`src/rtl/breath_pkg.sv`:
```
// rtl/breath_pkg.sv - shared state encoding and default timing constants for breath_gen
package breath_pkg;

  typedef enum logic [2:0] {
    IDLE    = 3'd0,
    RISE    = 3'd1,
    HOLD_HI = 3'd2,
    FALL    = 3'd3,
    HOLD_LO = 3'd4
  } state_t;

  localparam int STEP_DIV_25MHZ_20MS = 500000;
  localparam int HOLD_STEPS_DEF      = 32;

endpackage

```
`src/rtl/breath_tick_prescaler.sv`:
```
// rtl/breath_tick_prescaler.sv - step tick strobe every DIV clocks while run is high
module tick_prescaler #(
  parameter int DIV = 2
) (
  input  logic clk,
  input  logic rst_n,
  input  logic run,
  output logic tick
);

  localparam int            CW   = $clog2(DIV);
  localparam logic [CW-1:0] LAST = CW'(DIV - 1);

  logic [CW-1:0] cnt;

  assign tick = run && (cnt == LAST);

  // Dropping run clears the phase so a restart always waits a full DIV clocks.
  always_ff @(posedge clk or negedge rst_n) begin
    if (!rst_n) begin
      cnt <= '0;
    end else if (!run || tick) begin
      cnt <= '0;
    end else begin
      cnt <= cnt + CW'(1);
    end
  end

endmodule

```
`src/rtl/breath_gen.sv`:
```
// rtl/breath_gen.sv - triangle breathing duty-cycle source: ramp up, hold, ramp down, hold
module breath_gen
  import breath_pkg::*;
#(
  parameter int WIDTH      = 8,
  parameter int STEP_DIV   = STEP_DIV_25MHZ_20MS,
  parameter int HOLD_STEPS = HOLD_STEPS_DEF
) (
  input  logic             clk,
  input  logic             rst_n,
  input  logic             enable,
  input  logic [WIDTH-1:0] min_level,
  input  logic [WIDTH-1:0] max_level,
  output logic [WIDTH-1:0] duty_cycle,
  output logic             rising,
  output logic             cycle_done
);

  localparam int               HW        = (HOLD_STEPS > 1) ? $clog2(HOLD_STEPS) : 1;
  localparam logic [HW-1:0]    HOLD_LAST = HW'(HOLD_STEPS - 1);
  localparam logic [WIDTH-1:0] ONE       = WIDTH'(1);

  state_t           state;
  logic [HW-1:0]    hold_cnt;
  logic [WIDTH-1:0] lo_q;
  logic [WIDTH-1:0] hi_q;
  logic             run;
  logic             tick;
  logic             hold_done;
  logic [WIDTH-1:0] lo_new;
  logic [WIDTH-1:0] duty_up;
  logic [WIDTH-1:0] duty_dn;

  assign run       = enable && (state != IDLE);
  assign hold_done = (hold_cnt == HOLD_LAST);
  // Inverted or equal levels collapse to max_level so only the holds alternate.
  assign lo_new    = (min_level < max_level) ? min_level : max_level;
  assign duty_up   = duty_cycle + ONE;
  assign duty_dn   = duty_cycle - ONE;

  tick_prescaler #(.DIV(STEP_DIV)) u_prescaler (
    .clk  (clk),
    .rst_n(rst_n),
    .run  (run),
    .tick (tick)
  );

  always_ff @(posedge clk or negedge rst_n) begin
    if (!rst_n) begin
      state      <= IDLE;
      duty_cycle <= '0;
      rising     <= 1'b0;
      cycle_done <= 1'b0;
      hold_cnt   <= '0;
      lo_q       <= '0;
      hi_q       <= '0;
    end else begin
      cycle_done <= 1'b0;
      if (!enable) begin
        state      <= IDLE;
        duty_cycle <= '0;
        rising     <= 1'b0;
        hold_cnt   <= '0;
      end else begin
        case (state)
          IDLE: begin
            lo_q       <= lo_new;
            hi_q       <= max_level;
            duty_cycle <= lo_new;
            rising     <= 1'b1;
            state      <= RISE;
          end
          // Ramps only step while strictly inside [lo_q, hi_q], so no wrap can occur.
          RISE: if (tick) begin
            if (duty_cycle == hi_q) begin
              state <= HOLD_HI;
            end else begin
              duty_cycle <= duty_up;
              if (duty_up == hi_q) state <= HOLD_HI;
            end
          end
          HOLD_HI: if (tick) begin
            if (hold_done) begin
              hold_cnt <= '0;
              rising   <= 1'b0;
              state    <= FALL;
            end else begin
              hold_cnt <= hold_cnt + HW'(1);
            end
          end
          FALL: if (tick) begin
            if (duty_cycle == lo_q) begin
              state <= HOLD_LO;
            end else begin
              duty_cycle <= duty_dn;
              if (duty_dn == lo_q) state <= HOLD_LO;
            end
          end
          HOLD_LO: if (tick) begin
            if (hold_done) begin
              hold_cnt   <= '0;
              lo_q       <= lo_new;
              hi_q       <= max_level;
              duty_cycle <= lo_new;
              rising     <= 1'b1;
              cycle_done <= 1'b1;
              state      <= RISE;
            end else begin
              hold_cnt <= hold_cnt + HW'(1);
            end
          end
          default: state <= IDLE;
        endcase
      end
    end
  end

endmodule
```
`config.mk`:
```
export PLATFORM = ihp-sg13g2
export DESIGN_NAME = breath_gen
export DESIGN_NICKNAME = d
export VERILOG_FILES = /design/src/rtl/breath_pkg.sv /design/src/rtl/breath_tick_prescaler.sv /design/src/rtl/breath_gen.sv
export SDC_FILE = /design/constraint.sdc
export NUM_CORES = 1
export LEC_CHECK = 0
export BUFFER_PORTS_ARGS = -buffer_cell sg13g2_buf_4
export CORE_ASPECT_RATIO = 1.75
export CORE_MARGIN = 20
export CORE_UTILIZATION = 30
export CTS_BUF_LIST = sg13g2_buf_16
export DETAILED_ROUTE_END_ITERATION = 7
export GPL_TIMING_DRIVEN = 0
export HOLD_SLACK_MARGIN = 0.02
export PLACE_DENSITY = 0.56
export SLEW_MARGIN = 20
export SYNTH_ARGS = -nofsm -noshare
export SYNTH_HDL_FRONTEND = slang
export SYNTH_SLANG_ARGS = --single-unit
```
`constraint.sdc`:
```
create_clock -name clk -period 4.1 [get_ports clk]
set_input_delay 0.41 -clock clk [delete_from_list [all_inputs] [get_ports clk]]
set_output_delay 0.41 -clock clk [all_outputs]
set_load 0.005 [all_outputs]
```
== After elaboration in Yosys (flattened, before gate mapping) ==
Index checks and enable logic that the tools add are counted.

* Output and inout bits: 10
* Word-level logic and storage cells: 92
* Flip-flop bits (word level): 53
* Input bits: 19

* Mux-type cells: 40
* Reductions and logical operators: 13
* Add/subtract/negate cells: 4
* Equal/unequal tests: 26
* Order comparisons: 1

{| class="wikitable"
|+ Operators with widths
! operator !! count
|-
| 2-to-1 mux 8 bit || 10
|-
| 2-to-1 mux 3 bit || 11
|-
| == test 8 bit || 4
|-
| case mux 8 bit (2 select lines) || 2
|-
| case mux 8 bit (4 select lines) || 1
|-
| 2-to-1 mux 5 bit || 4
|-
| adder 19 x 1 -> 19 bit, second input constant || 1
|-
| == test 19 bit, second input constant || 1
|-
| 2-to-1 mux 19 bit || 1
|-
| case mux 3 bit (5 select lines) || 1
|-
| != test 3 x 2 -> 1 bit, second input constant || 4
|-
| != test 3 bit, second input constant || 4
|-
| 2-to-1 mux 1 bit || 9
|-
| adder 8 x 1 -> 8 bit, second input constant || 1
|-
| < comparator 8 bit || 1
|-
| != test 4 bit, second input constant || 2
|-
| AND reduction 8 bit || 1
|-
| subtractor 8 x 1 -> 8 bit, second input constant || 1
|-
| AND reduction 7 bit || 1
|-
| == test 3 x 2 -> 1 bit, second input constant || 2
|-
| adder 5 x 1 -> 5 bit, second input constant || 1
|-
| == test 5 bit, second input constant || 1
|-
| != test 5 x 1 -> 1 bit, second input constant || 1
|-
| AND reduction 5 bit || 1
|-
| 15 further kinds || 18
|}

== Longest topological paths before layout ==
Gate-level depths: netlist of the first run.

* Depth after elaboration: 7
* Gate-level depth with buffers: 11
* Mapped depth without buffers: 7

== By module ==
A second synthesis of the first run with hierarchy kept.

* Cell total of the unflattened synthesis: 405
* Area, all modules: 6257.4 µm²

{| class="wikitable"
|+ By module, submodules not included
! module !! cells an instance !! area each (µm²) !! instances !! sequential area each (µm²)
|-
| breath_gen || 315 || 4586.4 || 1 || 1665.6
|-
| tick_prescaler || 90 || 1671.1 || 1 || 930.8
|}

== Worst setup path after synthesis of the first run ==
OpenSTA, ideal clock, no wires.

* Path kind: input-to-reg
* From: in enable
* To: reg duty_cycle[1]
* Buffers on the path: 1
* Arrival time: 1.434 ns
* Path slack: 2.540 ns
* Cell stages on the path: 7
* Setup time: 0.126 ns
* Required time: 3.974 ns
* Cells stage by stage: buf_1 and4_1 and4_1 a221oi_1 nor2_2 mux2_1 nand3b_1

* Cells in the longest elaborated chain, start to end: 4
* Elaborated cells on any way between the ends: 11
* Those cells by class: 7 x eq/ne; 1 x mux; 3 x reduce/logical

{| class="wikitable"
|+ RTL lines
! what !! line !! RTL
|-
| from (decl) || breath_gen.sv:11 || <nowiki>input logic enable,</nowiki>
|-
| logical AND 1 bit || breath_gen.sv:34 || <nowiki>assign run = enable && (state != IDLE);</nowiki>
|-
| logical AND 1 bit || breath_tick_prescaler.sv:16 || <nowiki>assign tick = run && (cnt == LAST);</nowiki>
|-
| != test 3 x 2 -> 1 bit (no source line) || - ||
|-
| AND reduction 7 bit (no source line) || - ||
|-
| to (signal assigned) || breath_gen.sv:69 || <nowiki>duty_cycle <= lo_new;</nowiki>
|-
| to (signal assigned) || breath_gen.sv:78 || <nowiki>duty_cycle <= duty_up;</nowiki>
|-
| to (signal assigned) || breath_gen.sv:95 || <nowiki>duty_cycle <= duty_dn;</nowiki>
|-
| to (decl) || breath_gen.sv:14 || <nowiki>output logic [WIDTH-1:0] duty_cycle,</nowiki>
|}

Parallel ways exist; a longest one is shown, timed or not.
A chain may end at the register's enable or synchronous reset.

== Worst setup path after layout of the first run ==
* From: reg state[0]
* To: reg u_prescaler.cnt[10]

* Cells in the longest elaborated chain, start to end: 5
* Elaborated cells on any way between the ends: 6
* Those cells by class: 1 x mux; 5 x reduce/logical

{| class="wikitable"
|+ RTL lines
! what !! line !! RTL
|-
| from (decl) || breath_gen.sv:23 || <nowiki>state_t state;</nowiki>
|-
| from (signal assigned) || breath_gen.sv:50 || <nowiki>state <= IDLE;</nowiki>
|-
| from (signal assigned) || breath_gen.sv:60 || <nowiki>state <= IDLE;</nowiki>
|-
| from (signal assigned) || breath_gen.sv:71 || <nowiki>state <= RISE;</nowiki>
|-
| nonzero test 3 bit (*) || breath_gen.sv:34 ||
|-
| logical AND 1 bit (*) || breath_gen.sv:34 ||
|-
| zero test 1 bit or logical AND 1 bit (tied branches) || breath_tick_prescaler.sv:22, breath_tick_prescaler.sv:16 ||
|-
| logical OR 1 bit (*) || breath_tick_prescaler.sv:22 || <nowiki>end else if (!run || tick) begin</nowiki>
|-
| 2-to-1 mux 19 bit (*) || breath_tick_prescaler.sv:22 ||
|-
| to (signal assigned) || breath_tick_prescaler.sv:25 || <nowiki>cnt <= cnt + CW'(1);</nowiki>
|-
| to (decl) || breath_tick_prescaler.sv:14 || <nowiki>logic [CW-1:0] cnt;</nowiki>
|}

Every way passes the cells marked *; elsewhere a longest branch is shown, timed or not.

==> results of run 1 <==
[layer usage]
metal,GRT usage [%],vias to the layer above,share of wire [%]
Metal1,-,1844,-
Metal2,16.1,1647,56
Metal3,7.16,157,35
Metal4,0.684,2,8.5
Metal5,0,-,0.066
[power by group through the flow]
stage / clock network, mW / registers, mW / logic, mW
finish: 0.476 / 0.780 / 0.263
global route: 0.501 / 0.785 / 0.293
CTS: 0.486 / 0.781 / 0.264
detailed placement: 0 / 0.786 / 0.263
global placement: 0 / 0.784 / 0.252
floorplan: 0 / 0.779 / 0.176
[placed cells by master, fill, tap and decap left out]
cell type	count
nand3_1	21
nand2b_1	16
a221oi_1	4
nand3b_1	5
a21oi_2	2
or3_1	3
nor2_1	48
xnor2_1	25
nor3_1	13
and4_1	7
nor3_2	1
nor2b_1	10
a22oi_1	7
mux4_1	1
inv_1	27
nor4_2	3
buf_16	9
o21ai_1	32
or2_1	9
nand4_1	19
buf_2	12
nor2_2	1
buf_8	2
and2_1	17
a21o_1	13
buf_4	26
nand2_1	36
buf_1	49
or4_1	6
mux2_1	7
xor2_1	19
a21oi_1	27
dfrbpq_1	53
and3_1	5
nor4_1	13
[flip-flops by register name (all words and copies together), names as in the netlist]
signal / cells
rising: 1
hold_cnt: 5
state: 3
hi_q: 8
lo_q: 8
cycle_done: 1
u_prescaler.cnt: 19
duty_cycle: 8
[critical path: stages (launching register included)]
cell and delay [ns]:
dfrbpq_1 0.17, buf_2 0.07, buf_1 0.16, or3_1 0.15, nand4_1 0.17, nor3_1 0.29, nand3b_1 0.14, buf_2 0.10
buf_1 0.17, buf_2 0.14, buf_1 0.18, nor2_1 0.08
[how the worst max path moves through the flow]
stage	depth (start not counted)	slack, ns	from	to
finish	11	2.16	state[0]$_DFFE_PN0P_	u_prescaler.cnt[10]$_DFF_PN0_
global route	11	1.96	state[0]$_DFFE_PN0P_	u_prescaler.cnt[10]$_DFF_PN0_
CTS	11	2.12	state[0]$_DFFE_PN0P_	u_prescaler.cnt[10]$_DFF_PN0_
detailed placement	10	1.96	enable	u_prescaler.cnt[10]$_DFF_PN0_
global placement	7	2.18	enable	duty_cycle[1]$_DFFE_PN0P_
floorplan	7	2.54	enable	duty_cycle[1]$_DFFE_PN0P_
[area by class of cell]
cell class	instances	area (sq um)
plain buffers	37	323
clock buffers	9	408
clock inverters	3	16.3
fillers	1482	14600
inverters	24	131
multi-input cells	370	3850
flip-flops and latches	53	2600
repair buffers	52	566
[cells by family (layout without fill, tap and decap cells)]
kind of cell	count (synthesis)	count (layout)
AOI/OAI and AO/OA	85	85
xor gates and xnor gates	44	44
buffers and inverters	61	125
DFF	53	53
muxes	8	8
and+or+nand+nor	233	233
[metrics by stage]
| stage | setup WS (ns) | std cells | instance area [sq um] |
|---|---|---|---|
| floorplan | 2.54 | 484 | 6900 |
| global placement | 2.18 | 510 | 7280 |
| detailed placement | 1.96 | 536 | 7470 |
| CTS | 2.12 | 548 | 7890 |
| global route | 1.96 | 548 | 7890 |
| finish | 2.16 | 548 | 7890 |
==> impl_metrics.py, run 1 <==
metrics = {
    "die": {
        "pin_count": 29,
        "die_w_microns": 155,
        "start_util_pct": 30.7,
        "die_y_microns": 241,
        "coreArea_sq_um": 22500,
        "row_count": 52,
        "dieArea_sq_um": 37200,
        "num_tap_cells": 0,
    },
    "pwr": {
        "clockPowerShare_pct": 31.3,
        "comb_power_share_pct": 17.3,
        "powerDensity_nw_per_um2": 193,
        "switching_share_pct": 21.6,
        "p_int_mw": 1.19,
        "p_sw_mw": 0.328,
        "leakage_nw": 943,
        "power_frac_seq_pct": 51.3,
        "peakVddDrop_v": 0.00240,
        "power_mw": 1.52,
    },
    "clock_network": {
        "cts_setup_buffers": 0,
        "cts_buffers": 9,
        "cts.htree.levels": 3,
        "tritoncts": "built",
        "cts_hold_buf": 0,
        "clockBufferDepth": 2,
        "cts-root-buf": "buf_16",
        "clk_latency_ns": 0.17,
        "cts.sink_count": 53,
        "clk_pin_slew_ns": 0.02,
        "cts-resized-gates": 0,
    },
    "logic_synthesis": {
        "synth_comb_area_leader": "simple AND/OR/NAND/NOR gates",
        "synth-xor-area-share_pct": 9.25,
        "seq_area_frac_synth_pct": 37.6,
        "synth.area.top_cells": "dfrbpq_1 (38%), xnor2_1 (5.3%), nor2_1 (5.0%)",
        "synth_ff_type": "dfrbpq_1",
        "synth_area_per_cell_sq_um": 14.3,
        "syn-instance-count": 484,
        "synth_common_cells": "dfrbpq_1 (53), nor2_1 (48), nand2_1 (36)",
        "synth_area_sq_um": 6900,
        "synth_compound_area_share_pct": 12.5,
        "yosys.area.top_type": "dfrbpq_1",
        "ys_ff_latch": 53,
        "synth_most_common_cell": "dfrbpq_1",
        "muxShareOfSynthArea_pct": 2.39,
        "syn-num-nets": 503,
        "synth_top_area_share_pct": 37.6,
        "synth_simple_gate_area_share_pct": 31.7,
        "yosysWarnings": 1,
        "synth_cell_type_count": 33,
    },
    "setup_path": {
        "r2r_setup_slack_ns": 2.16,
        "path_max_fanout": 8,
        "critPathLaunchType": "flop",
        "timing.rr.start": "state[0]$_DFFE_PN0P_",
        "arrival_ns": 1.98,
        "required_ns": 4.14,
        "rr_worst_depth": 11,
        "path_class": "flop to flop",
        "r2r_end": "u_prescaler.cnt[10]$_DFF_PN0_",
        "critPathCaptureType": "flop",
    },
    "drt": {
        "wl_metal2_microns": 8420,
        "vias_per_cell": 6.66,
        "routedWlPerCell_microns": 27.5,
        "drtAntennaViolNets": 0,
        "route.metal3.wl_microns": 5330,
        "wl_metal4_microns": 1280,
        "drc": 0,
        "drt_iter0_markers": 229,
        "firstDrtPassIters": 5,
        "wl_microns": 15000,
        "num_vias": 3650,
    },
    "grt": {
        "grt-ovfl-total": 0,
        "grtUsageTotal_pct": 5.69,
        "grt_max_degree": 9,
        "grt_pass1_vias": 3617,
        "antenna_found_initial": 0,
        "grt_first_pass_wirelength_microns": 23800,
    },
    "timing": {
        "period_share_pct": 47.4,
        "hold_viol": 0,
        "setup_viol": 0,
        "rsz0062_at_grt": "false",
        "drv_fanout": 0,
        "holdWs_ns": 0.290,
        "slew_headroom_pct": 85.3,
        "max_freq_ghz": 0.515,
        "post-route-min-period_ns": 1.94,
        "fin_skew_ns": 0.00788,
        "slew_violations": 0,
        "worst_slew_pin_slew_ns": 0.369,
        "tns_ns": 0,
    },
    "outcome": {
        "status": "finished clean",
    },
    "layout": {
        "drive_above_1_share_pct": 10.2,
        "utilization_pct": 35.1,
        "final_nets": 566,
        "syn_to_final_growth_pct": 14.4,
        "num_antenna_cells": 0,
    },
    "place": {
        "gp_congestion": 0.513,
        "place_hpwl_microns": 12300,
        "port_buffers": 26,
    },
    "run": {
        "cap_violations": 0,
    },
    "hold_path": {
        "hold_class": "flop to flop",
        "worstHoldStart": "hi_q[3]$_DFFE_PN0P_",
        "min_path_cells": 2,
        "hold-path-endpoint": "hi_q[3]$_DFFE_PN0P_",
    },
}
No activity file was read; power rests on OpenSTA's default activity.
==> run 2: changes to the inputs <==
==> constraint.sdc (replaced) <==
create_clock -name clk -period 1.9 [get_ports clk]
set_input_delay 0.19 -clock clk [delete_from_list [all_inputs] [get_ports clk]]
set_output_delay 0.19 -clock clk [all_outputs]
set_load 0.005 [all_outputs]
==> run 2 against run 1 <==
Fmax grew 11%. Power rose by 120%. Design area rose by 0.80%. Sequential cell count unchanged. Global-route usage is the same. Non-clock buffer count rose by 3. Clock-buffer cell count stayed put. Final cell count increased by 0.55%.
==> impl_metrics.py, run 2 (same netlist as run 1, synthesis figures left out) <==
metrics = {
    "clock_network": {
        "cts.htree.levels": 3,
        "cts_buffers": 9,
        "tritoncts": "built",
        "clk_latency_ns": 0.17,
        "clk_pin_slew_ns": 0.02,
        "cts-root-buf": "buf_16",
        "clockBufferDepth": 2,
        "cts.sink_count": 53,
    },
    "timing": {
        "setup_viol": 0,
        "slew_headroom_pct": 86.3,
        "worst_slew_pin_slew_ns": 0.343,
        "timing.final.ws_setup_ns": 0.145,
        "period_share_pct": 92.4,
        "fin_skew_ns": 0.00759,
        "max_freq_ghz": 0.570,
        "rsz0062_at_grt": "false",
        "hold_viol": 0,
        "slew_violations": 0,
        "post-route-min-period_ns": 1.76,
        "drv_fanout": 0,
    },
    "grt": {
        "grt_pass1_vias": 3617,
        "antenna_found_initial": 0,
        "grtUsageTotal_pct": 5.69,
        "grt_max_degree": 9,
        "grt_first_pass_wirelength_microns": 23800,
        "grt-ovfl-total": 0,
    },
    "setup_path": {
        "critPathCaptureType": "flop",
        "crit_end": "duty_cycle[3]$_DFFE_PN0P_",
        "critPathLaunchType": "flop",
        "rr_worst_depth": 10,
        "timing.rr.start": "state[0]$_DFFE_PN0P_",
        "r2r_end": "duty_cycle[3]$_DFFE_PN0P_",
        "cp_slowest_cell": "and4_1",
        "r2r_setup_slack_ns": 0.14,
        "arrival_ns": 1.81,
        "cp_cell_sequence": "buf_2 -> buf_1 -> or3_1 -> and4_1 -> and4_1 -> a221oi_1 -> or2_1 -> buf_2 -> nor4_2 -> or3_1",
        "path_max_fanout": 8,
        "required_ns": 1.95,
        "max_stage_delay_ns": 0.19,
        "worstSetupStartpoint": "state[0]$_DFFE_PN0P_",
        "path_class": "flop to flop",
    },
    "drt": {
        "drtAntennaViolNets": 0,
        "wl_metal4_microns": 1180,
        "dr.max_layer_used": "Metal4",
        "wl_microns": 15100,
        "drc": 0,
        "wl_metal2_microns": 8540,
        "route.metal3.wl_microns": 5370,
        "routedWlPerCell_microns": 27.4,
        "num_vias": 3693,
        "drt_iter0_markers": 274,
        "firstDrtPassIters": 4,
        "vias_per_cell": 6.70,
    },
    "layout": {
        "most-common-layout-cells": "dfrbpq_1 (53), buf_1 (47), nor2_1 (47)",
        "num_antenna_cells": 0,
        "largest_reg_flops": 19,
        "largest-register": "u_prescaler.cnt",
        "layout.cells.most_common": "dfrbpq_1",
        "syn_to_final_growth_pct": 15.3,
        "drive_above_1_share_pct": 11.8,
        "fin_area_sq_um": 7960,
        "final_nets": 569,
        "finalNonFillerCells": 551,
    },
    "pwr": {
        "peakVddDrop_v": 0.00516,
        "leakage_nw": 940,
        "power_mw": 3.29,
        "powerDensity_nw_per_um2": 414,
    },
    "place": {
        "port_buffers": 26,
        "dpl.cell_count": 536,
        "dp_slack_ns": -0.0702,
        "gp_congestion": 0.513,
        "place_area_sq_um": 7470,
        "place_hpwl_microns": 12300,
    },
    "outcome": {
        "status": "finished clean",
    },
    "die": {
        "row_count": 52,
        "pin_count": 29,
        "die_w_microns": 155,
        "num_tap_cells": 0,
        "coreArea_sq_um": 22500,
        "start_util_pct": 30.7,
        "dieArea_sq_um": 37200,
        "die_y_microns": 241,
    },
    "run": {
        "cap_violations": 0,
    },
    "hold_path": {
        "hold_class": "input pin to flop",
    },
}
==> run 2: metal layers <==
| layer | up-vias | track usage (%) |
|---|---|---|
| Metal4 | 0 | 0.684 |
| Metal1 | 1851 | - |
| Metal5 | - | 0 |
| Metal3 | 162 | 7.16 |
| Metal2 | 1680 | 16.1 |
==> run 2: how the worst min path moves through the flow <==
stage,from,to,slack (ns),cells past startpoint
after floorplan,hi_q[3]$_DFFE_PN0P_,hi_q[3]$_DFFE_PN0P_,0.27,2
after global placement,hi_q[7]$_DFFE_PN0P_,hi_q[7]$_DFFE_PN0P_,0.28,2
after detailed placement,hi_q[3]$_DFFE_PN0P_,hi_q[3]$_DFFE_PN0P_,0.29,2
after CTS,max_level[1],hi_q[1]$_DFFE_PN0P_,0.19,3
after global routing,max_level[1],hi_q[1]$_DFFE_PN0P_,0.16,3
final,max_level[1],hi_q[1]$_DFFE_PN0P_,0.19,3
==> run 2: through the flow <==
stage                     hold slack, ns  TNS, ns  util [%]
final                              0.193        0      35.4
after global routing               0.157        0      35.4
after CTS                          0.185        0      35.2
after detailed placement           0.290   -0.509      33.3
after global placement             0.285        0      32.4
after floorplan                    0.270        0         -
==> run 2: worst max-delay path, delay by kind of cell, from the launching register on <==
| kind | cells | cell delay, ns |
|---|---|---|
| flip-flops | 1 | 0.17 |
| buffers and inverters | 3 | 0.35 |
| AND/OR/NAND/NOR | 6 | 0.95 |
| AO/OA/AOI/OAI | 1 | 0.19 |
==> run 2: area by class of cell <==
class,count,area [sq um]
plain buffers,37,323
clock buffers,9,408
clock inverters,3,16.3
fillers,1478,14500
inverters,24,131
multi-input cells,370,3880
flip-flops and latches,53,2600
repair buffers,55,597
==> run 2: timing repair <==
action,CTS,global route
setup buffers,0,3
gates resized for setup,1,6
endpoints found under the setup margin,8,21
pin swaps,0,2
hold buffers,0,0
==> run 2: report_power, final <==
group          internal (mW)  switching [mW]
clock                  0.693           0.331
combinational          0.253           0.329
sequential              1.63          0.0532
total                   2.58           0.713
==> run 3: changes to the inputs <==
--- a/config.mk
+++ b/config.mk
@@ -9,7 +9,6 @@
 export CORE_ASPECT_RATIO = 1.75
 export CORE_MARGIN = 20
 export CORE_UTILIZATION = 30
-export CTS_BUF_LIST = sg13g2_buf_16
 export DETAILED_ROUTE_END_ITERATION = 7
 export GPL_TIMING_DRIVEN = 0
 export HOLD_SLACK_MARGIN = 0.02
==> run 3 against run 2 <==
Worst setup slack got worse by 0.020 ns. Die area unchanged. Clock-buffer cell count unchanged. Critical path depth increased by 1. First-iteration DRC count decreased by 16%. Critical path type unchanged. Critical endpoint is now lo_q[2]$_DFFE_PN0P_.
==> impl_metrics.py, run 3 (same netlist as run 1, synthesis figures left out) <==
metrics = {
    "grt": {
        "grt_first_pass_wirelength_microns": 23800,
        "grtUsageTotal_pct": 5.68,
        "antenna_found_initial": 0,
        "grt_max_degree": 9,
        "grt_pass1_vias": 3641,
        "grt-ovfl-total": 0,
    },
    "layout": {
        "syn_to_final_growth_pct": 12.7,
        "drive_above_1_share_pct": 11.4,
        "multi_input_area_sq_um": 3880,
        "num_antenna_cells": 0,
        "seqCellArea_sq_um": 2600,
        "most-common-layout-cells": "dfrbpq_1 (53), buf_1 (50), nor2_1 (47)",
        "num-fill-cells": 1495,
        "fin_area_sq_um": 7780,
        "largest-register": "u_prescaler.cnt",
        "largest_reg_flops": 19,
        "final_nets": 570,
        "layout.cells.most_common": "dfrbpq_1",
    },
    "drt": {
        "routedWlPerCell_microns": 27.3,
        "firstDrtPassIters": 4,
        "drtAntennaViolNets": 0,
        "drt_iter0_markers": 229,
        "route.metal3.wl_microns": 5320,
        "wl_metal2_microns": 8440,
        "drc": 0,
        "num_vias": 3648,
        "wl_microns": 15000,
        "vias_per_cell": 6.61,
        "wl_metal4_microns": 1300,
    },
    "timing": {
        "fin_skew_ns": 0.00445,
        "worst_slew_pin_slew_ns": 0.348,
        "slew_headroom_pct": 86.1,
        "hold_viol": 0,
        "period_share_pct": 93.4,
        "setup_viol": 0,
        "holdWs_ns": 0.186,
        "timing.final.ws_setup_ns": 0.125,
        "post-route-min-period_ns": 1.78,
        "rsz0062_at_grt": "false",
        "drv_fanout": 0,
        "tns_ns": 0,
        "max_freq_ghz": 0.563,
        "slew_violations": 0,
    },
    "pwr": {
        "leakage_nw": 944,
        "peakVddDrop_v": 0.00470,
        "power_mw": 2.90,
        "powerDensity_nw_per_um2": 372,
    },
    "hold_path": {
        "hold_class": "input pin to flop",
        "min_path_cells": 3,
    },
    "setup_path": {
        "path_class": "flop to flop",
        "r2r_setup_slack_ns": 0.12,
        "critPathCaptureType": "flop",
        "critPathLaunchType": "flop",
        "required_ns": 1.96,
        "arrival_ns": 1.84,
        "rr_worst_depth": 11,
        "path_max_fanout": 8,
    },
    "run": {
        "cap_violations": 0,
    },
    "die": {
        "row_count": 52,
        "dieArea_sq_um": 37200,
        "die_y_microns": 241,
        "start_util_pct": 30.7,
        "die_w_microns": 155,
        "coreArea_sq_um": 22500,
        "num_tap_cells": 0,
        "pin_count": 29,
    },
    "clock_network": {
        "tritoncts": "built",
        "clk_pin_slew_ns": 0.03,
        "clk_latency_ns": 0.18,
        "cts-root-buf": "buf_8",
        "cts_hold_buf": 0,
        "cts.htree.levels": 3,
        "cts_buffers": 9,
        "clockBufferDepth": 2,
        "cts.sink_count": 53,
    },
    "place": {
        "port_buffers": 26,
        "place_area_sq_um": 7470,
        "place_hpwl_microns": 12300,
        "gp_congestion": 0.513,
        "dp_slack_ns": -0.0702,
    },
    "outcome": {
        "status": "finished clean",
    },
}
==> run 3: through the flow <==
stage | instances | util (%)
3_5_place_dp | 536 | 33.3
6_report | 552 | 34.6
2_1_floorplan | 484 | -
3_3_place_gp | 510 | 32.4
5_1_grt | 552 | 34.6
4_1_cts | 548 | 34.3
==> run 3: power breakdown <==
group / internal (mW) / switching, mW / total [mW]
clock network: 0.353 / 0.276 / 0.631
logic: 0.255 / 0.329 / 0.584
registers: 1.63 / 0.0528 / 1.68
==> run 3: final timing paths <==
check / startpoint / endpoint
min in group asynchronous: rst_n / hi_q[6]$_DFFE_PN0P_
setup reg to reg: state[0]$_DFFE_PN0P_ / lo_q[2]$_DFFE_PN0P_
hold reg to reg: hi_q[3]$_DFFE_PN0P_ / hi_q[3]$_DFFE_PN0P_
setup / recovery: state[0]$_DFFE_PN0P_ / lo_q[2]$_DFFE_PN0P_
hold / removal: max_level[1] / hi_q[1]$_DFFE_PN0P_
max in group asynchronous: rst_n / u_prescaler.cnt[0]$_DFF_PN0_
==> run 3: critical path: stages, from the launching register on <==
cell and delay [ns]:
dfrbpq_1 0.17, buf_2 0.07, buf_1 0.16, or3_1 0.15, and4_1 0.18, nand4_1 0.09
buf_1 0.15, a21o_1 0.15, buf_2 0.13, buf_2 0.11, buf_1 0.16, a21o_1 0.15
==> run 3: what timing repair did <==
item,4_1_cts,5_1_grt
pin swaps,0,3
endpoints found under the setup margin,8,18
resized for setup,1,5
setup buffers,0,4
==> run 3: metal layers <==
layer	share of wire (%)	global-route usage [%]
Metal4	8.6	1.09
Metal2	56	15.5
Metal3	35	7.23
Metal5	0.0066	0
==> run 3: cell type report <==
| type | instances | area share, % |
|---|---|---|
| buffer | 37 | 4.15 |
| clock buffer | 9 | 2.73 |
| clock inverter | 3 | 0.210 |
| inverter | 24 | 1.68 |
| multi-input combinational | 370 | 49.9 |
| sequential | 53 | 33.4 |
| timing repair buffer | 56 | 7.91 |
